This design was run with a modified .lib file in place of the original IHP SG13G2 PDK's. Gate delays, capacitances and power were changed (see the excerpt below), so these are not the results of the original IHP SG13G2. The PDK's .lef, .gds and wire RC files are unchanged.

[src/rtl/key_event_pkg.sv]
// key_event_pkg: event type codes and channel FSM state encoding shared by key_event_ctrl
package key_event_pkg;

    localparam logic [1:0] EVT_PRESS   = 2'd0;
    localparam logic [1:0] EVT_RELEASE = 2'd1;
    localparam logic [1:0] EVT_LONG    = 2'd2;
    localparam logic [1:0] EVT_REPEAT  = 2'd3;

    typedef enum logic [2:0] {
        ST_RELEASED,
        ST_PRESS_DB,
        ST_PRESSED,
        ST_LONG,
        ST_RELEASE_DB
    } ch_state_e;

    // A key counts as down from the accepted press until its release is confirmed
    function automatic logic is_down(input ch_state_e s);
        return (s == ST_PRESSED) || (s == ST_LONG) || (s == ST_RELEASE_DB);
    endfunction

endpackage

[src/rtl/key_debounce_ch.sv]
// key_debounce_ch: one key channel - 2-FF synchroniser, debounce/hold FSM and registered event strobe.
// Auto-repeat while in LONG is built only when KEY_EVT_AUTOREPEAT_EN is defined.
module key_debounce_ch
    import key_event_pkg::*;
#(
    parameter int DEBOUNCE_CYC   = 1_000_000,
    parameter int LONG_CYC       = 50_000_000,
    parameter int REPEAT_CYC     = 10_000_000,
    parameter int KEY_ACTIVE_LOW = 1
) (
    input  logic       clk_i,
    input  logic       arstn_i,
    input  logic       key_i,
    output logic       evt_stb_o,
    output logic [1:0] evt_type_o,
    output logic       state_o
);

    localparam int DW = $clog2(DEBOUNCE_CYC + 1);
    localparam int HW = $clog2(LONG_CYC + 1);
    localparam logic IDLE = (KEY_ACTIVE_LOW != 0);
    localparam logic [DW-1:0] DEB_M1  = DW'(DEBOUNCE_CYC - 1);
    localparam logic [HW-1:0] LONG_M1 = HW'(LONG_CYC - 1);

    ch_state_e     state_q;
    logic [1:0]    sync_q;
    logic [DW-1:0] dcnt_q;
    logic [HW-1:0] hcnt_q;
    logic          was_long_q;
    logic          stb_q;
    logic [1:0]    type_q;
    logic          down;
`ifdef KEY_EVT_AUTOREPEAT_EN
    localparam int RW = $clog2(REPEAT_CYC + 1);
    localparam logic [RW-1:0] REP_M1 = RW'(REPEAT_CYC - 1);
    logic [RW-1:0] rcnt_q;
`endif

    // Synchronised pin, normalised so 1 means pressed
    assign down = sync_q[1] ^ IDLE;

    // Channel FSM: debounce both edges, time the hold, emit one-cycle event strobes
    always_ff @(posedge clk_i or negedge arstn_i) begin
        if (!arstn_i) begin
            sync_q     <= {2{IDLE}};
            state_q    <= ST_RELEASED;
            dcnt_q     <= '0;
            hcnt_q     <= '0;
            was_long_q <= 1'b0;
            stb_q      <= 1'b0;
            type_q     <= EVT_PRESS;
`ifdef KEY_EVT_AUTOREPEAT_EN
            rcnt_q     <= '0;
`endif
        end else begin
            sync_q <= {sync_q[0], key_i};
            stb_q  <= 1'b0;
            // Hold time keeps counting through release bounces, saturating at the LONG threshold
            if ((state_q == ST_PRESSED || state_q == ST_RELEASE_DB) && hcnt_q != LONG_M1)
                hcnt_q <= hcnt_q + HW'(1);
            case (state_q)
                ST_RELEASED: begin
                    if (down) begin
                        state_q <= ST_PRESS_DB;
                        dcnt_q  <= DW'(1);
                    end
                end
                ST_PRESS_DB: begin
                    if (!down) begin
                        state_q <= ST_RELEASED;
                    end else if (dcnt_q >= DEB_M1) begin
                        state_q <= ST_PRESSED;
                        hcnt_q  <= '0;
                        stb_q   <= 1'b1;
                        type_q  <= EVT_PRESS;
                    end else begin
                        dcnt_q <= dcnt_q + DW'(1);
                    end
                end
                ST_PRESSED: begin
                    if (!down) begin
                        state_q    <= ST_RELEASE_DB;
                        dcnt_q     <= DW'(1);
                        was_long_q <= 1'b0;
                    end else if (hcnt_q == LONG_M1) begin
                        state_q <= ST_LONG;
                        stb_q   <= 1'b1;
                        type_q  <= EVT_LONG;
`ifdef KEY_EVT_AUTOREPEAT_EN
                        rcnt_q  <= '0;
`endif
                    end
                end
                ST_LONG: begin
                    if (!down) begin
                        state_q    <= ST_RELEASE_DB;
                        dcnt_q     <= DW'(1);
                        was_long_q <= 1'b1;
                    end
`ifdef KEY_EVT_AUTOREPEAT_EN
                    else if (rcnt_q == REP_M1) begin
                        rcnt_q <= '0;
                        stb_q  <= 1'b1;
                        type_q <= EVT_REPEAT;
                    end else begin
                        rcnt_q <= rcnt_q + RW'(1);
                    end
`endif
                end
                ST_RELEASE_DB: begin
                    if (down) begin
                        state_q <= was_long_q ? ST_LONG : ST_PRESSED;
                    end else if (dcnt_q >= DEB_M1) begin
                        state_q <= ST_RELEASED;
                        stb_q   <= 1'b1;
                        type_q  <= EVT_RELEASE;
                    end else begin
                        dcnt_q <= dcnt_q + DW'(1);
                    end
                end
                default: state_q <= ST_RELEASED;
            endcase
        end
    end

    assign evt_stb_o  = stb_q;
    assign evt_type_o = type_q;
    assign state_o    = is_down(state_q);

endmodule

[src/rtl/key_event_ctrl.sv]
// key_event_ctrl: debounced multi-key event source merged onto one valid/ready stream (round-robin).
// Define KEY_EVT_AUTOREPEAT_EN to enable REPEAT events while a key is held past LONG.
module key_event_ctrl
    import key_event_pkg::*;
#(
    parameter int KEYS           = 4,
    parameter int DEBOUNCE_CYC   = 1_000_000,
    parameter int LONG_CYC       = 50_000_000,
    parameter int REPEAT_CYC     = 10_000_000,
    parameter int KEY_ACTIVE_LOW = 1,
    localparam int IW = (KEYS > 1) ? $clog2(KEYS) : 1
) (
    input  logic            clk100_i,
    input  logic            arstn_i,
    input  logic [KEYS-1:0] key_i,
    input  logic            event_ready_i,
    output logic            event_valid_o,
    output logic [IW-1:0]   event_key_o,
    output logic [1:0]      event_type_o,
    output logic [KEYS-1:0] key_state_o,
    output logic [KEYS-1:0] ovf_o
);

    logic [KEYS-1:0]      evt_stb;
    logic [KEYS-1:0][1:0] evt_type;
    logic [KEYS-1:0]      pend_q, pend_d, ovf_q, ovf_d;
    logic [KEYS-1:0][1:0] ptype_q, ptype_d;
    logic                 valid_q, valid_d;
    logic [IW-1:0]        key_q, key_d, ptr_q, ptr_d, gnt;
    logic [1:0]           type_q, type_d;
    logic                 gnt_vld, load;

    genvar g;
    generate
        for (g = 0; g < KEYS; g++) begin : g_ch
            key_debounce_ch #(
                .DEBOUNCE_CYC  (DEBOUNCE_CYC),
                .LONG_CYC      (LONG_CYC),
                .REPEAT_CYC    (REPEAT_CYC),
                .KEY_ACTIVE_LOW(KEY_ACTIVE_LOW)
            ) u_ch (
                .clk_i     (clk100_i),
                .arstn_i   (arstn_i),
                .key_i     (key_i[g]),
                .evt_stb_o (evt_stb[g]),
                .evt_type_o(evt_type[g]),
                .state_o   (key_state_o[g])
            );
        end
    endgenerate

    // Round-robin pick: scan offsets high to low so the smallest offset from ptr wins
    always_comb begin
        gnt_vld = 1'b0;
        gnt     = '0;
        for (int i = KEYS - 1; i >= 0; i--) begin
            logic [IW-1:0] c;
            c = IW'((int'(ptr_q) + i) % KEYS);
            if (pend_q[c]) begin
                gnt_vld = 1'b1;
                gnt     = c;
            end
        end
    end

    assign load = gnt_vld && (!valid_q || event_ready_i);

    // Output register refill and pending bookkeeping; a fresh strobe on a slot being issued is not an overflow
    always_comb begin
        valid_d = valid_q;
        key_d   = key_q;
        type_d  = type_q;
        ptr_d   = ptr_q;
        pend_d  = pend_q;
        ptype_d = ptype_q;
        ovf_d   = ovf_q;
        if (load) begin
            valid_d     = 1'b1;
            key_d       = gnt;
            type_d      = ptype_q[gnt];
            pend_d[gnt] = 1'b0;
            ptr_d       = (gnt == IW'(KEYS - 1)) ? '0 : gnt + IW'(1);
        end else if (event_ready_i) begin
            valid_d = 1'b0;
        end
        for (int k = 0; k < KEYS; k++) begin
            if (evt_stb[k]) begin
                ovf_d[k]   = ovf_q[k] | pend_d[k];
                pend_d[k]  = 1'b1;
                ptype_d[k] = evt_type[k];
            end
        end
    end

    // State registers
    always_ff @(posedge clk100_i or negedge arstn_i) begin
        if (!arstn_i) begin
            valid_q <= 1'b0;
            key_q   <= '0;
            type_q  <= '0;
            ptr_q   <= '0;
            pend_q  <= '0;
            ptype_q <= '0;
            ovf_q   <= '0;
        end else begin
            valid_q <= valid_d;
            key_q   <= key_d;
            type_q  <= type_d;
            ptr_q   <= ptr_d;
            pend_q  <= pend_d;
            ptype_q <= ptype_d;
            ovf_q   <= ovf_d;
        end
    end

    assign event_valid_o = valid_q;
    assign event_key_o   = key_q;
    assign event_type_o  = type_q;
    assign ovf_o         = ovf_q;

endmodule

[config.mk]
export PLATFORM = ihp-sg13g2
export DESIGN_NAME = key_event_ctrl
export DESIGN_NICKNAME = d
export VERILOG_FILES = /design/src/rtl/key_event_pkg.sv /design/src/rtl/key_debounce_ch.sv /design/src/rtl/key_event_ctrl.sv
export SDC_FILE = /design/constraint.sdc
export NUM_CORES = 1
export LEC_CHECK = 0
export BUFFER_PORTS_ARGS = -buffer_cell sg13g2_buf_4
export CAP_MARGIN = 20
export CORE_UTILIZATION = 55
export CTS_BUF_LIST = sg13g2_buf_8 sg13g2_buf_16
export DETAILED_ROUTE_END_ITERATION = 16
export GPL_TIMING_DRIVEN = 0
export LIB_FILES = /design/modified/sg13g2_stdcell_typ_1p20V_25C.lib
export PLACE_DENSITY = 0.76
export SLEW_MARGIN = 20
export SYNTH_ARGS = -nofsm -noshare
export SYNTH_HDL_FRONTEND = slang
export SYNTH_SLANG_ARGS = --single-unit
[constraint.sdc]
create_clock -name clk100_i -period 5.45 [get_ports clk100_i]
set_input_delay 0.545 -clock clk100_i [delete_from_list [all_inputs] [get_ports clk100_i]]
set_output_delay 0.545 -clock clk100_i [all_outputs]
set_load 0.005 [all_outputs]
[ihp-sg13g2_excerpts/config.mk]
# From ihp-sg13g2/config.mk (excerpt)
# A value set with ?= is a default, which the design's own settings replace.
export DONT_USE_CELLS += \
sg13g2_lgcp_1 \
sg13g2_sighold \
sg13g2_slgcp_1 \
sg13g2_dfrbp_2
export IO_PLACER_V ?= Metal2
export IO_PLACER_H ?= Metal3
export CORE_MARGIN ?= 17.5
export PLACE_DENSITY ?= 0.65
export MIN_ROUTING_LAYER    ?= Metal2
export MAX_ROUTING_LAYER    ?= Metal5
[ihp-sg13g2_excerpts/tech.lef]
# From ihp-sg13g2/lef/sg13g2_tech.lef (excerpt)
LAYER Metal1
  TYPE ROUTING ;
  DIRECTION HORIZONTAL ;
  PITCH 0.42 ;
  WIDTH 0.16 ;
END Metal1
LAYER Metal2
  TYPE ROUTING ;
  DIRECTION VERTICAL ;
  PITCH 0.48 ;
  WIDTH 0.20 ;
END Metal2
LAYER Metal3
  TYPE ROUTING ;
  DIRECTION HORIZONTAL ;
  PITCH 0.42 ;
  WIDTH 0.20 ;
END Metal3
LAYER Metal4
  TYPE ROUTING ;
  DIRECTION VERTICAL ;
  PITCH 0.48 ;
  WIDTH 0.20 ;
END Metal4
LAYER Metal5
  TYPE ROUTING ;
  DIRECTION HORIZONTAL ;
  PITCH 0.42 ;
  WIDTH 0.20 ;
END Metal5
# From ihp-sg13g2/lef/sg13g2_stdcell.lef (excerpt)
SITE CoreSite
  CLASS CORE ;
  SIZE 0.48 BY 3.78 ;
END CoreSite
[ihp-sg13g2_excerpts/setRC.tcl]
# From ihp-sg13g2/setRC.tcl (excerpt)
# Resistance in kohm and capacitance in pF, per um of wire. Final timing uses extracted values instead.
set_layer_rc -layer Metal2 -resistance 2.53519E-03 -capacitance 1.69121E-04
set_layer_rc -layer Metal3 -resistance 1.54329E-03 -capacitance 1.82832E-04
set_layer_rc -layer Metal4 -resistance 6.31424E-04 -capacitance 1.66454E-04
set_layer_rc -layer Metal5 -resistance 6.84051E-04 -capacitance 8.57431E-05
set_wire_rc -signal -resistance 2.07259E-03 -capacitance 1.73072E-04
set_wire_rc -clock -resistance 2.48603E-03 -capacitance 1.44812E-04
[ihp-sg13g2_excerpts/modified/cells.lib]
/* Modified .lib (not the original IHP SG13G2 values) */
/* An excerpt, not the whole library; the values are the modified ones that the flow read. It holds,
   for a selection of cell families, the type with the most instances after synthesis of the first
   run. It also covers part of the worst setup path after layout of the first run. Delay tables are
   given for some arcs of that path, cut to the rows and columns near its slews and loads. Where
   several tables fit an arc's edges, the slowest sets its delay; tables that set no delay on this
   path are left out. The other tables are samples, cut to their first index points. Everything else
   is left out. */
/* /design/modified/sg13g2_stdcell_typ_1p20V_25C.lib (modified) */
library (sg13g2_stdcell_typ_1p20V_25C) {
  delay_model : table_lookup;
  capacitive_load_unit (1,pf);
  leakage_power_unit : "1pW";
  time_unit : "1ns";
  voltage_unit : "1V";
  nom_voltage : 1.2;
  power_lut_template (POWER_7x7ds1) {
    variable_1 : input_transition_time;
    variable_2 : total_output_net_capacitance;
  }
  lu_table_template (TIMING_DELAY_7x7ds1) {
    variable_1 : input_net_transition;
    variable_2 : total_output_net_capacitance;
  }
  power_lut_template (passive_POWER_7x1ds1) {
    variable_1 : input_transition_time;
  }
  cell (sg13g2_a21oi_1) {
    area : 9.072;
    cell_leakage_power : 64.1071;
    pin (Y) {
      direction : "output";
      function : "!((A1*A2)+B1)";
    }
    pin (A1) {
      direction : "input";
      capacitance : 0.00394824;
    }
    pin (A2) {
      direction : "input";
      capacitance : 0.00399483;
    }
    pin (B1) {
      direction : "input";
      capacitance : 0.00377056;
    }
  }
  cell (sg13g2_a221oi_1) {
    area : 14.5152;
    pin (Y) {
      direction : "output";
      function : "!((A1*A2)+(B1*B2)+C1)";
      timing () {
        related_pin : "A2";
        timing_sense : negative_unate;
        timing_type : combinational;
        when : "(A1 * !B1 * !B2 * !C1)";
        cell_fall (TIMING_DELAY_7x7ds1) {
          index_1 ("0.174, 0.3294");
          index_2 ("0.001, 0.0234");
          values ( \
            "0.131127, 0.264508", \
            "0.172875, 0.330225" \
          );
        }
      }
    }
    pin (A1) {
      direction : "input";
      capacitance : 0.00388618;
    }
    pin (A2) {
      direction : "input";
      capacitance : 0.00393324;
    }
    pin (B1) {
      direction : "input";
      capacitance : 0.00383113;
    }
    pin (B2) {
      direction : "input";
      capacitance : 0.00395697;
    }
    pin (C1) {
      direction : "input";
      capacitance : 0.00374123;
    }
  }
  cell (sg13g2_and2_1) {
    area : 9.072;
    cell_leakage_power : 143.114;
    pin (X) {
      direction : "output";
      function : "(A*B)";
      timing () {
        related_pin : "A";
        timing_sense : positive_unate;
        timing_type : combinational;
        cell_rise (TIMING_DELAY_7x7ds1) {
          index_1 ("0.0186, 0.0966");
          index_2 ("0.001, 0.0234, 0.039");
          values ( \
            "0.0656345, 0.133731, 0.176997", \
            "0.0975023, 0.166563, 0.209753" \
          );
        }
      }
    }
    pin (A) {
      direction : "input";
      capacitance : 0.0029748;
    }
    pin (B) {
      direction : "input";
      capacitance : 0.00296726;
    }
  }
  cell (sg13g2_buf_1) {
    area : 7.2576;
    cell_leakage_power : 57.3648;
    pin (X) {
      direction : "output";
      function : "A";
      timing () {
        related_pin : "A";
        timing_sense : positive_unate;
        timing_type : combinational;
        cell_rise (TIMING_DELAY_7x7ds1) {
          index_1 ("0.0186, 0.0966");
          index_2 ("0.0234, 0.039, 0.0648, 0.108");
          values ( \
            "0.183351, 0.252637, 0.367002, 0.558041", \
            "0.237273, 0.306671, 0.420857, 0.612188" \
          );
        }
      }
    }
    pin (A) {
      direction : "input";
      capacitance : 0.00264817;
    }
  }
  cell (sg13g2_dfrbpq_1) {
    area : 48.9888;
    cell_leakage_power : 275.679;
    pin (Q) {
      direction : "output";
      function : "IQ";
      timing () {
        related_pin : "CLK";
        timing_sense : non_unate;
        timing_type : rising_edge;
        cell_rise (TIMING_DELAY_7x7ds1) {
          index_1 ("0.0186, 0.0966");
          index_2 ("0.001, 0.0234");
          values ( \
            "0.179759, 0.254789", \
            "0.222965, 0.298657" \
          );
        }
      }
    }
    pin (CLK) {
      direction : "input";
      capacitance : 0.0025758;
      internal_power () {
        rise_power (passive_POWER_7x1ds1) {
          index_1 ("0.0186, 0.0966, 0.174");
          values ( \
            "0.0110468, 0.0106605, 0.0106869" \
          );
        }
      }
    }
    pin (D) {
      direction : "input";
      capacitance : 0.00132025;
    }
    pin (RESET_B) {
      direction : "input";
      capacitance : 0.00473059;
    }
    ff (IQ,IQN) {
      clear : "RESET_B'";
      clocked_on : "CLK";
      next_state : "D";
    }
  }
  cell (sg13g2_inv_1) {
    area : 5.4432;
    cell_leakage_power : 33.3917;
    pin (Y) {
      direction : "output";
      function : "!(A)";
      timing () {
        related_pin : "A";
        timing_sense : negative_unate;
        timing_type : combinational;
        cell_fall (TIMING_DELAY_7x7ds1) {
          index_1 ("0.0966, 0.174, 0.3294");
          index_2 ("0.001, 0.0234, 0.039");
          values ( \
            "0.0666695, 0.197988, 0.26121", \
            "0.0846834, 0.255184, 0.329569", \
            "0.107466, 0.340771, 0.436729" \
          );
        }
      }
    }
    pin (A) {
      direction : "input";
      capacitance : 0.00349829;
    }
  }
  cell (sg13g2_mux2_1) {
    area : 18.144;
    cell_leakage_power : 248.802;
    pin (X) {
      direction : "output";
      function : "(!S*A0)+(S*A1)";
      timing () {
        related_pin : "A0";
        timing_sense : positive_unate;
        timing_type : combinational;
        cell_rise (TIMING_DELAY_7x7ds1) {
          index_1 ("0.0186, 0.0966");
          index_2 ("0.001, 0.0234, 0.039");
          values ( \
            "0.129086, 0.244473, 0.317002", \
            "0.187112, 0.303043, 0.375729" \
          );
        }
      }
    }
    pin (A0) {
      direction : "input";
      capacitance : 0.00358691;
    }
    pin (A1) {
      direction : "input";
      capacitance : 0.00372115;
    }
    pin (S) {
      direction : "input";
      capacitance : 0.0065149;
    }
  }
  cell (sg13g2_nand2_1) {
    area : 7.2576;
    cell_leakage_power : 63.3716;
    pin (Y) {
      direction : "output";
      function : "!(A*B)";
      timing () {
        related_pin : "A";
        timing_sense : negative_unate;
        timing_type : combinational;
        cell_rise (TIMING_DELAY_7x7ds1) {
          index_1 ("0.0186, 0.0966");
          index_2 ("0.001, 0.0234");
          values ( \
            "0.0209006, 0.0799115", \
            "0.0402092, 0.119152" \
          );
        }
      }
    }
    pin (A) {
      direction : "input";
      capacitance : 0.00357855;
    }
    pin (B) {
      direction : "input";
      capacitance : 0.00369287;
    }
  }
  cell (sg13g2_nor2_1) {
    area : 7.2576;
    cell_leakage_power : 42.291;
    pin (Y) {
      direction : "output";
      function : "!(A+B)";
      timing () {
        related_pin : "A";
        timing_sense : negative_unate;
        timing_type : combinational;
        cell_rise (TIMING_DELAY_7x7ds1) {
          index_1 ("0.0186, 0.0966");
          index_2 ("0.001, 0.0234");
          values ( \
            "0.0419479, 0.172917", \
            "0.0656106, 0.20404" \
          );
        }
      }
      internal_power () {
        related_pin : "B";
        rise_power (POWER_7x7ds1) {
          index_1 ("0.0186, 0.0966, 0.174");
          index_2 ("0.001, 0.0234");
          values ( \
            "0.00334937, 0.00397583", \
            "0.00322429, 0.00359603", \
            "0.00345534, 0.00356287" \
          );
        }
      }
    }
    pin (A) {
      direction : "input";
      capacitance : 0.00410492;
    }
    pin (B) {
      direction : "input";
      capacitance : 0.00394073;
    }
  }
  cell (sg13g2_o21ai_1) {
    area : 9.072;
    cell_leakage_power : 67.1192;
    pin (Y) {
      direction : "output";
      function : "!((A1+A2)*B1)";
      timing () {
        related_pin : "B1";
        timing_sense : negative_unate;
        timing_type : combinational;
        when : "(!A1 * A2)";
        cell_rise (TIMING_DELAY_7x7ds1) {
          index_1 ("0.0966, 0.174");
          index_2 ("0.001, 0.0234");
          values ( \
            "0.0619901, 0.182597", \
            "0.0775153, 0.227478" \
          );
        }
      }
    }
    pin (A1) {
      direction : "input";
      capacitance : 0.00380985;
    }
    pin (A2) {
      direction : "input";
      capacitance : 0.00377488;
    }
    pin (B1) {
      direction : "input";
      capacitance : 0.00362688;
    }
  }
  cell (sg13g2_or3_1) {
    area : 12.7008;
    cell_leakage_power : 70.7153;
    pin (X) {
      direction : "output";
      function : "(A+B+C)";
      timing () {
        related_pin : "A";
        timing_sense : positive_unate;
        timing_type : combinational;
        cell_rise (TIMING_DELAY_7x7ds1) {
          index_1 ("0.0186, 0.0966");
          index_2 ("0.001, 0.0234, 0.039");
          values ( \
            "0.0923157, 0.189042, 0.251547", \
            "0.150782, 0.248072, 0.31052" \
          );
        }
      }
    }
    pin (A) {
      direction : "input";
      capacitance : 0.00267206;
    }
    pin (B) {
      direction : "input";
      capacitance : 0.00260346;
    }
    pin (C) {
      direction : "input";
      capacitance : 0.00247517;
    }
  }
  cell (sg13g2_xnor2_1) {
    area : 14.5152;
    cell_leakage_power : 105.174;
    pin (Y) {
      direction : "output";
      function : "!(A^B)";
      timing () {
        related_pin : "A";
        timing_sense : non_unate;
        timing_type : combinational;
        cell_rise (TIMING_DELAY_7x7ds1) {
          index_1 ("0.0186, 0.0966");
          index_2 ("0.001, 0.0234, 0.039");
          values ( \
            "0.084314, 0.288943, 0.428338", \
            "0.127004, 0.338804, 0.478762" \
          );
        }
      }
      internal_power () {
        related_pin : "B";
        rise_power (POWER_7x7ds1) {
          index_1 ("0.0186, 0.0966, 0.174");
          index_2 ("0.001, 0.0234");
          values ( \
            "0.0109774, 0.0109318", \
            "0.0105121, 0.0107297", \
            "0.0105198, 0.0107489" \
          );
        }
      }
    }
    pin (A) {
      direction : "input";
      capacitance : 0.0053407;
    }
    pin (B) {
      direction : "input";
      capacitance : 0.00483389;
    }
  }
}
The following results are with the modified .lib, not the original.
* Yosys cells after proc, flatten, opt, wreduce, memory -nomap -nowiden
Index checks and enable logic that the tools add are counted.
** Word-level totals
- Word-level logic and storage cells :: 375
- Output and inout bits :: 13
- Flip-flop bits (word level) :: 243
- Input bits :: 7
** Cells by class
- Add/sub/neg operators :: 12
- Equal/unequal tests :: 77
- $lt $le $gt $ge :: 10
- Reduce and logical (&&, ||, !) cells :: 57
- Multiplexer cells :: 172
- Bitwise logic cells :: 6
** Operators with widths (number)
- two-way mux 26 bit :: 16
- two-way mux 20 bit :: 20
- one-hot mux 20 bit (4 select lines) :: 4
- adder 26 x 1 -> 26 bit, second input constant :: 4
- == test 26 bit, second input constant :: 4
- != test 26 bit, second input constant :: 4
- two-way mux 3 bit :: 32
- adder 20 x 1 -> 20 bit, second input constant :: 4
- >= comparator 20 bit, second input constant :: 4
- two-way mux 2 bit :: 30
- one-hot mux 3 bit (5 select lines) :: 4
- != test 2 x 1 -> 1 bit, second input constant :: 24
- two-way mux 1 bit :: 47
- AND reduction 5 bit :: 8
- != test 2 bit, second input constant :: 16
- AND reduction 7 bit :: 4
- == test 3 x 2 -> 1 bit, second input constant :: 8
- one-hot mux 2 bit (3 select lines) :: 4
- nonzero test 4 bit :: 4
- less-than comparator 2 x 3 -> 1 bit, second input constant :: 5
- logical OR 1 bit :: 13
- == test 3 x 1 -> 1 bit, second input constant :: 4
- == test 3 bit, second input constant :: 4
- zero test 3 bit :: 4
- 22 further kinds :: 63

* Longest topological paths before layout
Gate-level depths: netlist of the first run.
- Depth in word-level cells :: 15
- Gate-level depth with buffers :: 10
- Depth with buffers taken out :: 6

* Modules after synthesis
Synthesis of the first run repeated with hierarchy kept, for this count alone.
** Unflattened totals
- Cell total of the unflattened synthesis :: 1494
- Area total of the unflattened synthesis :: 24484.6 um2
** By module, submodules not included
- key_debounce_ch at g_ch[2].u_ch :: area each 5825.9 um2, times used 1, cells an instance 363, sequential area each 2694.4 um2
- key_debounce_ch at g_ch[0].u_ch :: area each 5805.8 um2, times used 1, cells an instance 365, sequential area each 2694.4 um2
- key_debounce_ch at g_ch[3].u_ch :: area each 5693.4 um2, times used 1, cells an instance 356, sequential area each 2694.4 um2
- key_debounce_ch at g_ch[1].u_ch :: area each 5256.2 um2, times used 1, cells an instance 304, sequential area each 2694.4 um2
- key_event_ctrl :: area each 1903.3 um2, times used 1, cells an instance 106, sequential area each 1126.7 um2

* Worst setup path after synthesis of the first run
Ideal clock, no wire load.
- Path type :: reg2reg
- From :: register g_ch[2].u_ch.dcnt_q[1]
- To :: register g_ch[2].u_ch.hcnt_q[23]
- Data arrival time :: 1725 ps
- Buffers on the path :: 1
- Setup slack :: 3576 ps
- Data required time :: 5301 ps
- Library setup time :: 149 ps
- Period minus slack after synthesis :: 1874 ps
- Stages on the path, launching flop included :: 8
- Cell sequence :: dfrbpq_1 > nand4_1 > o21ai_1 > a21o_2 > a21oi_2 > nor4_2 > buf_8 > a21oi_1
** Between the ends
- Cells in the longest elaborated chain, start to end :: 4
** Ends and longest elaborated chain
- start, declared :: RTL line key_debounce_ch.sv:27 : logic [DW-1:0] dcnt_q;
- start signal, assigned :: RTL line key_debounce_ch.sv:77 : dcnt_q <= dcnt_q + DW'(1);
- start signal, assigned :: RTL line key_debounce_ch.sv:118 : dcnt_q <= dcnt_q + DW'(1);
- >= comparator 20 bit :: RTL line key_debounce_ch.sv:71 : end else if (dcnt_q >= DEB_M1) begin
- two-way mux 26 bit :: RTL line key_debounce_ch.sv:71
- two-way mux 26 bit :: RTL line key_debounce_ch.sv:69 : if (!down) begin
- two-way mux 26 bit :: RTL line key_debounce_ch.sv:61 : case (state_q)
- end signal, assigned :: RTL line key_debounce_ch.sv:60 : hcnt_q <= hcnt_q + HW'(1);
- end, declared :: RTL line key_debounce_ch.sv:28 : logic [HW-1:0] hcnt_q;
No other way between the ends.
A chain may end at the register's enable or synchronous reset.

* Worst setup path in the final report of the first run
- From :: register g_ch[2].u_ch.state_q[2]
- To :: register g_ch[2].u_ch.dcnt_q[2]
** Between the ends
- Cells in the longest elaborated chain, start to end :: 4
- Elaborated cells between the ends (all ways) :: 13
- Classes of those cells :: eq/ne (8); mux (1); reduce/logical (4)
** Ends and longest elaborated chain
- start, declared :: RTL line key_debounce_ch.sv:25 : ch_state_e state_q;
- start signal, assigned :: RTL line key_debounce_ch.sv:112 : state_q <= was_long_q ? ST_LONG : ST_PRESSED;
- == test 3 x 2 -> 1 bit :: RTL line key_debounce_ch.sv:61
- OR reduction 2 bit (no line)
- != test 2 x 1 -> 1 bit (no line) / nonzero test 4 bit (equally long branches)
- AND reduction 5 bit (no line)
Several ways; a longest one is shown, not always the timed one.

* Cells and area after synthesis of the first run, for the excerpt's cell types
** Cells by type
- dfrbpq_1 :: number 243, area of all instances 11904.3 um2
- nor2_1 :: number 179, area of all instances 1299.1 um2
- o21ai_1 :: number 83, area of all instances 753.0 um2
- nand2_1 :: number 82, area of all instances 595.1 um2
- a21oi_1 :: number 79, area of all instances 716.7 um2
- inv_1 :: number 78, area of all instances 424.6 um2
- xnor2_1 :: number 74, area of all instances 1074.1 um2
- buf_1 :: number 44, area of all instances 319.3 um2
- mux2_1 :: number 42, area of all instances 762.0 um2
- and2_1 :: number 41, area of all instances 372.0 um2
- or3_1 :: number 35, area of all instances 444.5 um2
- a221oi_1 :: number 12, area of all instances 174.2 um2
- other types (23) :: number 464, area of all instances 5288.8 um2
- total :: number 1456, area of all instances 24127.7 um2

* Cell delays on the worst setup path of the routed design of the first run
Extracted parasitics: loads include the wires, and delays are computed at the effective capacitance, not at the whole load.
** Start of the path
- Path type :: reg2reg
- Launch clock arrival :: 0.5362 ns
** Arcs
- dfrbpq_1 :: timing arc CLK -> Q, edges rise -> rise, wire delay to the input 0.0000 ns, slew at the input 0.0402 ns, fanout 1, output load 0.0061 pF, cell delay 0.2089 ns, arrival at the output 0.7451 ns
- buf_4 :: timing arc A -> X, edges rise -> rise, wire delay to the input 0.0000 ns, slew at the input 0.0408 ns, fanout 2, output load 0.0094 pF, cell delay 0.1424 ns, arrival at the output 0.8876 ns
- buf_1 :: timing arc A -> X, edges rise -> rise, wire delay to the input 0.0000 ns, slew at the input 0.0440 ns, fanout 8, output load 0.0424 pF, cell delay 0.2848 ns, arrival at the output 1.1725 ns
- inv_1 :: timing arc A -> Y, edges rise -> fall, wire delay to the input 0.0003 ns, slew at the input 0.2822 ns, fanout 4, output load 0.0237 pF, cell delay 0.3163 ns, arrival at the output 1.4890 ns
- a21oi_1 :: timing arc A1 -> Y, edges fall -> rise, wire delay to the input 0.0001 ns, slew at the input 0.2204 ns, fanout 5, output load 0.0224 pF, cell delay 0.2873 ns, arrival at the output 1.7765 ns
- a221oi_1 :: timing arc A2 -> Y, edges rise -> fall, wire delay to the input 0.0002 ns, slew at the input 0.2547 ns, fanout 1, output load 0.0046 pF, cell delay 0.1763 ns, arrival at the output 1.9531 ns
- o21ai_1 :: timing arc B1 -> Y, edges fall -> rise, wire delay to the input 0.0000 ns, slew at the input 0.1200 ns, fanout 1, output load 0.0051 pF, cell delay 0.0901 ns, arrival at the output 2.0433 ns
- buf_4 :: timing arc A -> X, edges rise -> rise, wire delay to the input 0.0000 ns, slew at the input 0.1130 ns, fanout 3, output load 0.0160 pF, cell delay 0.2088 ns, arrival at the output 2.2521 ns
- buf_1 :: timing arc A -> X, edges rise -> rise, wire delay to the input 0.0001 ns, slew at the input 0.0580 ns, fanout 8, output load 0.0437 pF, cell delay 0.3001 ns, arrival at the output 2.5523 ns
- buf_4 :: timing arc A -> X, edges rise -> rise, wire delay to the input 0.0009 ns, slew at the input 0.2908 ns, fanout 3, output load 0.0179 pF, cell delay 0.3025 ns, arrival at the output 2.8558 ns
- buf_1 :: timing arc A -> X, edges rise -> rise, wire delay to the input 0.0001 ns, slew at the input 0.0739 ns, fanout 8, output load 0.0554 pF, cell delay 0.3631 ns, arrival at the output 3.2189 ns
- o21ai_1 :: timing arc A1 -> Y, edges rise -> fall, wire delay to the input 0.0010 ns, slew at the input 0.3653 ns, fanout 1, output load 0.0056 pF, cell delay 0.1796 ns, arrival at the output 3.3995 ns
- o21ai_1 :: timing arc B1 -> Y, edges fall -> rise, wire delay to the input 0.0001 ns, slew at the input 0.1134 ns, fanout 1, output load 0.0046 pF, cell delay 0.0856 ns, arrival at the output 3.4852 ns
** At the end point
- Data arrival time :: 3.4852 ns
- Data required time :: 5.8177 ns
- Setup slack :: 2.3325 ns

The following results are with the modified .lib, not the original.
==> results of run 1 <==
==> worst reg2reg max path: stages, from the launching register on <==
cell      delay (ns)
dfrbpq_1        0.21
buf_4           0.14
buf_1           0.28
inv_1           0.32
a21oi_1         0.29
a221oi_1        0.18
o21ai_1         0.09
buf_4           0.21
buf_1           0.30
buf_4           0.30
buf_1           0.36
o21ai_1         0.18
o21ai_1         0.09
==> cell usage after synthesis (9+ instances only) <==
cell      number  area (µm²)
buf_2         32         290
nand4_1       47         512
a21oi_1       79         717
buf_4         18         261
buf_1         44         319
nor3_1        46         417
mux2_1        42         762
nand2b_1      16         145
or2_1         19         172
and3_1        14         178
xnor2_1       74        1070
or3_1         35         445
nand3b_1      18         229
and2_1        41         372
nor2b_1       23         209
dfrbpq_1     243       11900
nor2_1       179        1300
nand3_1       67         608
nor4_1        43         468
inv_1         78         425
nand2_1       82         595
a221oi_1      12         174
a21o_1        27         343
o21ai_1       83         753
and4_1        25         363
or4_1          9         131
xor2_1        33         479
==> placed cells by master (no fill, tap or decap) <==
cell type / instances
a21oi_2: 5
buf_4: 37
buf_1: 148
xnor2_1: 74
buf_8: 13
inv_4: 1
nor4_2: 5
o21ai_1: 83
nand3b_1: 18
buf_2: 32
nor2_1: 179
and4_1: 25
nor3_1: 46
or3_1: 35
nand2_1: 82
nor3_2: 3
and2_1: 41
xor2_1: 33
mux4_1: 2
and3_1: 14
a21o_2: 1
a22oi_1: 5
inv_1: 78
buf_16: 32
or2_1: 19
nand2b_1: 16
mux2_1: 42
a221oi_1: 12
nand3_1: 67
nor4_1: 43
a21oi_1: 79
or4_1: 9
nor2b_1: 23
dfrbpq_1: 243
a21o_1: 27
inv_2: 2
nand4_1: 47
==> stage by stage <==
stage / cell area, µm² / power [W] / cells
4_1_cts: 26800 / 0.00522 / 1621
3_5_place_dp: 25200 / 0.00287 / 1579
5_1_grt: 26800 / 0.00532 / 1621
6_report: 26800 / 0.00521 / 1621
3_3_place_gp: 24400 / 0.00285 / 1475
2_1_floorplan: 24100 / 0.00276 / 1456
==> final timing paths <==
kind	start	end	slack, ns	cells after the start
worst max-delay path	g_ch[2].u_ch.state_q[2]	g_ch[2].u_ch.dcnt_q[2]	2.33	12
worst min-delay path	key_i[2]	g_ch[2].u_ch.sync_q[0]	0.19	2
worst max register to register	g_ch[2].u_ch.state_q[2]	g_ch[2].u_ch.dcnt_q[2]	2.33	12
worst min register to register	g_ch[1].u_ch.sync_q[0]	g_ch[1].u_ch.sync_q[1]	0.23	0
max in group asynchronous	arstn_i	g_ch[1].u_ch.hcnt_q[15]	3.13	6
min in group asynchronous	arstn_i	g_ch[0].u_ch.dcnt_q[8]	1.04	3
==> cells by family (layout without fill, tap and decap cells) <==
group	count (synthesis)	after routing	synth area share
AOI/OAI and AO/OA	212	212	0.0882
xor gates and xnor gates	107	107	0.0644
DFF	243	243	0.493
and+or+nand+nor	672	672	0.261
buffers and inverters	178	343	0.0582
muxes	44	44	0.0347
==> final cells by class <==
cell class                 count  area (µm²)  area share
clock buffer                  41        1660      0.0620
timing repair buffer         123        1030      0.0384
multi-input combinational   1035       10800       0.403
inverter                      80         439      0.0164
clock inverter                 1        10.9    0.000406
sequential                   243       11900       0.444
buffer                        98         965      0.0360
==> where the power goes <==
part | total, W | internal (W) | switching [W]
sequential | 0.00251 | 0.00247 | 0.0000353
combinational | 0.000332 | 0.000175 | 0.000156
clock | 0.00237 | 0.00185 | 0.000527
==> sequential cells by signal, indices dropped and copies added (netlist names), 4 cells and up <==
name	count
g_ch.u_ch.hcnt_q	104
g_ch.u_ch.dcnt_q	80
g_ch.u_ch.state_q	12
g_ch.u_ch.evt_type_o	8
g_ch.u_ch.sync_q	8
ptype_q	8
g_ch.u_ch.evt_stb_o	4
g_ch.u_ch.was_long_q	4
ovf_o	4
pend_q	4
==> routing by layer <==
layer,global-route usage,up-vias
Metal4,0.000584,0
Metal5,0,-
Metal2,0.224,4803
Metal1,-,5560
Metal3,0.132,235
==> impl_metrics.env, run 1 <==
export IMPL_outcome="finished, final reports clean"
export IMPL_wl_um=39000
export IMPL_p_leak_nw=613
export IMPL_hold_viol=0
export IMPL_antenna_found_initial=0
export IMPL_avgSynthCellArea_um2=16.6
export IMPL_antenna_cells=0
export IMPL_cts_root_buffer="buf_8"
export IMPL_htree_levels=3
export IMPL_grt_pass1_vias=10700
export IMPL_drt_iter0_drc=740
export IMPL_floorplan_initialDensity=0.556
export IMPL_metal3WireLength_um=16400
export IMPL_highest_layer="Metal4"
export IMPL_ys_seq_elements=243
export IMPL_vias=10600
export IMPL_nets=1628
export IMPL_cts_made_buffers=40
export IMPL_synthFlopType="dfrbpq_1"
export IMPL_synth_nets=1463
export IMPL_worst_setup_path_end_kind="register"
export IMPL_numPortBuffers=19
export IMPL_cts_hold_fix_buffers=0
export IMPL_critPathTopFamily="buffers and inverters"
export IMPL_area_growth_syn_to_layout_pct=11.2
export IMPL_drv_fanout=0
export IMPL_drive_above_1_share=0.0808
export IMPL_synth_warnings=1
export IMPL_dp_hpwl_um=28700
export IMPL_fin_crit_ns=3.12
export IMPL_slowest_stage="buf_1"
export IMPL_wl_metal4_um=1220
export IMPL_dp_slack_ns=2.36
export IMPL_maxSlewViolCount=0
export IMPL_io_pins=20
export IMPL_critPathMaxFanout=8
export IMPL_fmax_mhz=321
export IMPL_ant_nets=0
export IMPL_crit_type="reg -> reg"
export IMPL_core_area_mm2=0.0434
export IMPL_fin_skew_ns=0.00804
export IMPL_hold_class="in -> reg"
export IMPL_rsz0062_at_grt="no"
export IMPL_syn_cell_area_mm2=0.0241
export IMPL_cp_start_kind="register"
export IMPL_timing_hold_ws_ns=0.191
export IMPL_taps=0
export IMPL_n_fill_cell=2158
export IMPL_post_cts_repair_setup_buffers=0
export IMPL_tightestPinTransition_ns=0.593
export IMPL_globalplace_congestion=0.457
export IMPL_synthCells=1456
export IMPL_pwr_density_cell_mw_per_mm2=194
export IMPL_drt_metal2_wl_um=21300
export IMPL_post_route_period_util=0.572
export IMPL_die_y_um=244
export IMPL_cts_num_sinks=243
export IMPL_cts_tree="done"
export IMPL_arrival_ns=3.49
export IMPL_grt_pass1_wl_um=65000
export IMPL_die_area_mm2=0.0598
export IMPL_avgViaCountPerCell=6.54
export IMPL_die_w_um=244
export IMPL_peakVddDrop_mv=4.15
export IMPL_finalSetupViolCount=0
export IMPL_synthDistinctLibCells=35
export IMPL_grt_start_max_net_pins=9
export IMPL_utilization=0.618
export IMPL_ctsResizeCount=0
export IMPL_slew_headroom=0.763
export IMPL_insertion_delay_ns=0.54
export IMPL_drc=0
export IMPL_cts_buffer_depth=3
export IMPL_grt_usage=0.0870
export IMPL_path_cells="buf_4 -> buf_1 -> inv_1 -> a21oi_1 -> a221oi_1 -> o21ai_1 -> buf_4 -> buf_1 -> buf_4 -> buf_1 -> o21ai_1 -> o21ai_1"
export IMPL_max_cap_violations=0
export IMPL_timing_final_ws_setup_ns=2.33
export IMPL_cp_num_buf_inv=7
export IMPL_rows=55
export IMPL_first_pass_iters=5
export IMPL_cp_slowest_stage_delay_ns=0.36
export IMPL_fin_tns_setup_ns=0
export IMPL_clk_pin_slew_ns=0.04
export IMPL_yosysSeqAreaShare=0.493
export IMPL_wire_per_inst_um=24.0
export IMPL_grt_overflow_total=0
export IMPL_critical_path_required_ns=5.82
Power figures use the tool's default switching activity.
==> inputs of run 2 (changes only) <==
--- a/config.mk
+++ b/config.mk
@@ -12,7 +12,7 @@
 export DETAILED_ROUTE_END_ITERATION = 16
 export GPL_TIMING_DRIVEN = 0
 export LIB_FILES = /design/modified/sg13g2_stdcell_typ_1p20V_25C.lib
-export PLACE_DENSITY = 0.76
+export PLACE_DENSITY = 0.79
 export SLEW_MARGIN = 20
 export SYNTH_ARGS = -nofsm -noshare
 export SYNTH_HDL_FRONTEND = slang
==> constraint.sdc (replaced) <==
create_clock -name clk100_i -period 2.6 [get_ports clk100_i]
set_input_delay 0.26 -clock clk100_i [delete_from_list [all_inputs] [get_ports clk100_i]]
set_output_delay 0.26 -clock clk100_i [all_outputs]
set_load 0.005 [all_outputs]
The following results are with the modified .lib, not the original.
==> run 2 against run 1 <==
  * Total power increased by 110%
  * Clock power increased by 110%
  * Sequential share of layout area decreased by 0.49 points
  * Sequential power increased by 110%
  * Highest routed layer unchanged
  * Register-to-register slack got worse by 2.2 ns
==> impl_metrics.env, run 2 (same netlist as run 1, synthesis figures left out) <==
export IMPL_outcome="finished, final reports clean"
export IMPL_reg_top3="g_ch.u_ch.hcnt_q x104, g_ch.u_ch.dcnt_q x80, g_ch.u_ch.state_q x12"
export IMPL_grt_start_max_net_pins=9
export IMPL_drive_above_1_share=0.103
export IMPL_total_power_w=0.0109
export IMPL_cts_buffer_depth=3
export IMPL_post_route_period_util=0.951
export IMPL_path_cells="and3_1 -> nand4_1 -> buf_2 -> a21o_1 -> a21oi_2 -> buf_8 -> and3_1 -> buf_4 -> buf_4 -> buf_2 -> buf_4 -> nor2_1"
export IMPL_globalplace_congestion=0.465
export IMPL_cp_start_kind="register"
export IMPL_pwr_density_cell_mw_per_mm2=402
export IMPL_taps=0
export IMPL_fin_crit_ns=2.47
export IMPL_cts_num_sinks=243
export IMPL_rows=55
export IMPL_n_fill_cell=2109
export IMPL_hold_viol=0
export IMPL_maxSlewViolCount=0
export IMPL_grt_pass1_vias=10900
export IMPL_tightestPinTransition_ns=0.394
export IMPL_fin_skew_ns=0.0147
export IMPL_worst_setup_path_end_kind="register"
export IMPL_switchingPower_w=0.00149
export IMPL_insertion_delay_ns=0.54
export IMPL_grt_usage=0.0885
export IMPL_core_area_mm2=0.0434
export IMPL_final_common_cell="dfrbpq_1"
export IMPL_grt_pass1_wl_um=66100
export IMPL_power_frac_clock=0.454
export IMPL_p_leak_nw=608
export IMPL_antenna_found_initial=0
export IMPL_path_common_cell="buf_4"
export IMPL_mostFrequentLayoutCells="dfrbpq_1, nor2_1, buf_1"
export IMPL_drt_iter0_drc=775
export IMPL_placed_cells=1579
export IMPL_vias=10800
export IMPL_critPathTopFamily="buffers and inverters"
export IMPL_fmax_mhz=404
export IMPL_drv_fanout=0
export IMPL_fin_cells=1633
export IMPL_cts_tree="done"
export IMPL_die_area_mm2=0.0598
export IMPL_peakVddDrop_mv=4.10
export IMPL_die_w_um=244
export IMPL_floorplan_initialDensity=0.556
export IMPL_timing_hold_ws_ns=0.0704
export IMPL_wl_um=39400
export IMPL_max_cap_violations=0
export IMPL_nets=1640
export IMPL_cp_num_buf_inv=6
export IMPL_avgViaCountPerCell=6.61
export IMPL_numPortBuffers=19
export IMPL_cts_root_buffer="buf_8"
export IMPL_intPower_w=0.00943
export IMPL_arrival_ns=2.87
export IMPL_cts_made_buffers=40
export IMPL_antenna_cells=0
export IMPL_critical_path_required_ns=3.00
export IMPL_htree_levels=3
export IMPL_p_sw_frac=0.136
export IMPL_dp_hpwl_um=28800
export IMPL_power_frac_comb=0.065
export IMPL_largest_reg_flops=104
export IMPL_hold_class="in -> reg"
export IMPL_wire_per_inst_um=24.1
export IMPL_critPathMaxFanout=8
export IMPL_first_pass_iters=5
export IMPL_slowest_stage="dfrbpq_1"
export IMPL_ant_nets=0
export IMPL_drc=0
export IMPL_finalSetupViolCount=0
export IMPL_io_pins=20
export IMPL_largest_register="g_ch.u_ch.hcnt_q"
export IMPL_crit_type="reg -> reg"
export IMPL_area_growth_syn_to_layout_pct=12.5
export IMPL_clk_pin_slew_ns=0.04
export IMPL_utilization=0.625
export IMPL_die_y_um=244
export IMPL_grt_overflow_total=0
export IMPL_cp_slowest_stage_delay_ns=0.28
export IMPL_slew_headroom=0.843
export IMPL_sequentialPowerShare=0.481
run 2: worst reg2reg max path, stage delays in order (launching register included):
cell and delay, ns:
dfrbpq_1 0.28, and3_1 0.17, nand4_1 0.12, buf_2 0.22, a21o_1 0.19, a21oi_2 0.18, buf_8 0.22, and3_1 0.12
buf_4 0.15, buf_4 0.20, buf_2 0.19, buf_4 0.22, nor2_1 0.06
run 2: final cells by class:
class,count,area (µm²),area share
flip-flops and latches,243,11900,0.439
repair buffers,136,1310,0.0483
inverters,80,441,0.0162
multi-input cells,1035,10800,0.399
clock inverters,1,10.9,0.000401
plain buffers,97,973,0.0358
clock buffers,41,1660,0.0613
run 2: timing repair:
action,in CTS,in global routing
endpoints found under the setup margin,87,82
gates resized for setup,31,23
hold buffers,4,0
pin swaps,2,0
hold endpoints to repair,4,0
setup buffers,3,6
run 2: stage by stage:
| stage | TNS [ns] | instance area, µm² | setup slack (ns) |
|---|---|---|---|
| 3_3_place_gp | -65.69 | 24400 | -0.330 |
| 6_report | 0 | 27100 | 0.126 |
| 2_1_floorplan | 0 | 24100 | 0.726 |
| 3_5_place_dp | -20.44 | 25200 | -0.413 |
| 5_1_grt | -0.00688 | 27100 | -0.00688 |
| 4_1_cts | 0 | 27000 | 0.00546 |
run 2: final timing paths:
path	start	endpoint	slack (ns)	cells after the start
min in group asynchronous	arstn_i	g_ch[2].u_ch.was_long_q	0.32	2
max in group asynchronous	arstn_i	g_ch[3].u_ch.sync_q[0]	0.89	5
min reg2reg	g_ch[0].u_ch.sync_q[0]	g_ch[0].u_ch.sync_q[1]	0.23	0
max	g_ch[1].u_ch.dcnt_q[0]	g_ch[1].u_ch.hcnt_q[16]	0.13	12
max reg2reg	g_ch[1].u_ch.dcnt_q[0]	g_ch[1].u_ch.hcnt_q[16]	0.13	12
min	event_ready_i	event_valid_o	0.07	3
run 2: power groups by stage:
stage,registers [W],clock network (W),logic [W]
after floorplan,0.00530,0,0.000479
after global placement,0.00534,0,0.000629
after detailed placement,0.00531,0,0.000685
after CTS,0.00525,0.00499,0.000699
after global routing,0.00526,0.00513,0.000761
final,0.00525,0.00496,0.000708
run 2: metal layers:
metal	wire length (µm)	track usage	vias to the layer above
Metal1	-	-	5584
Metal2	22300	0.236	4957
Metal3	15800	0.127	259
Metal4	1310	0.00219	0
Metal5	0	0	-
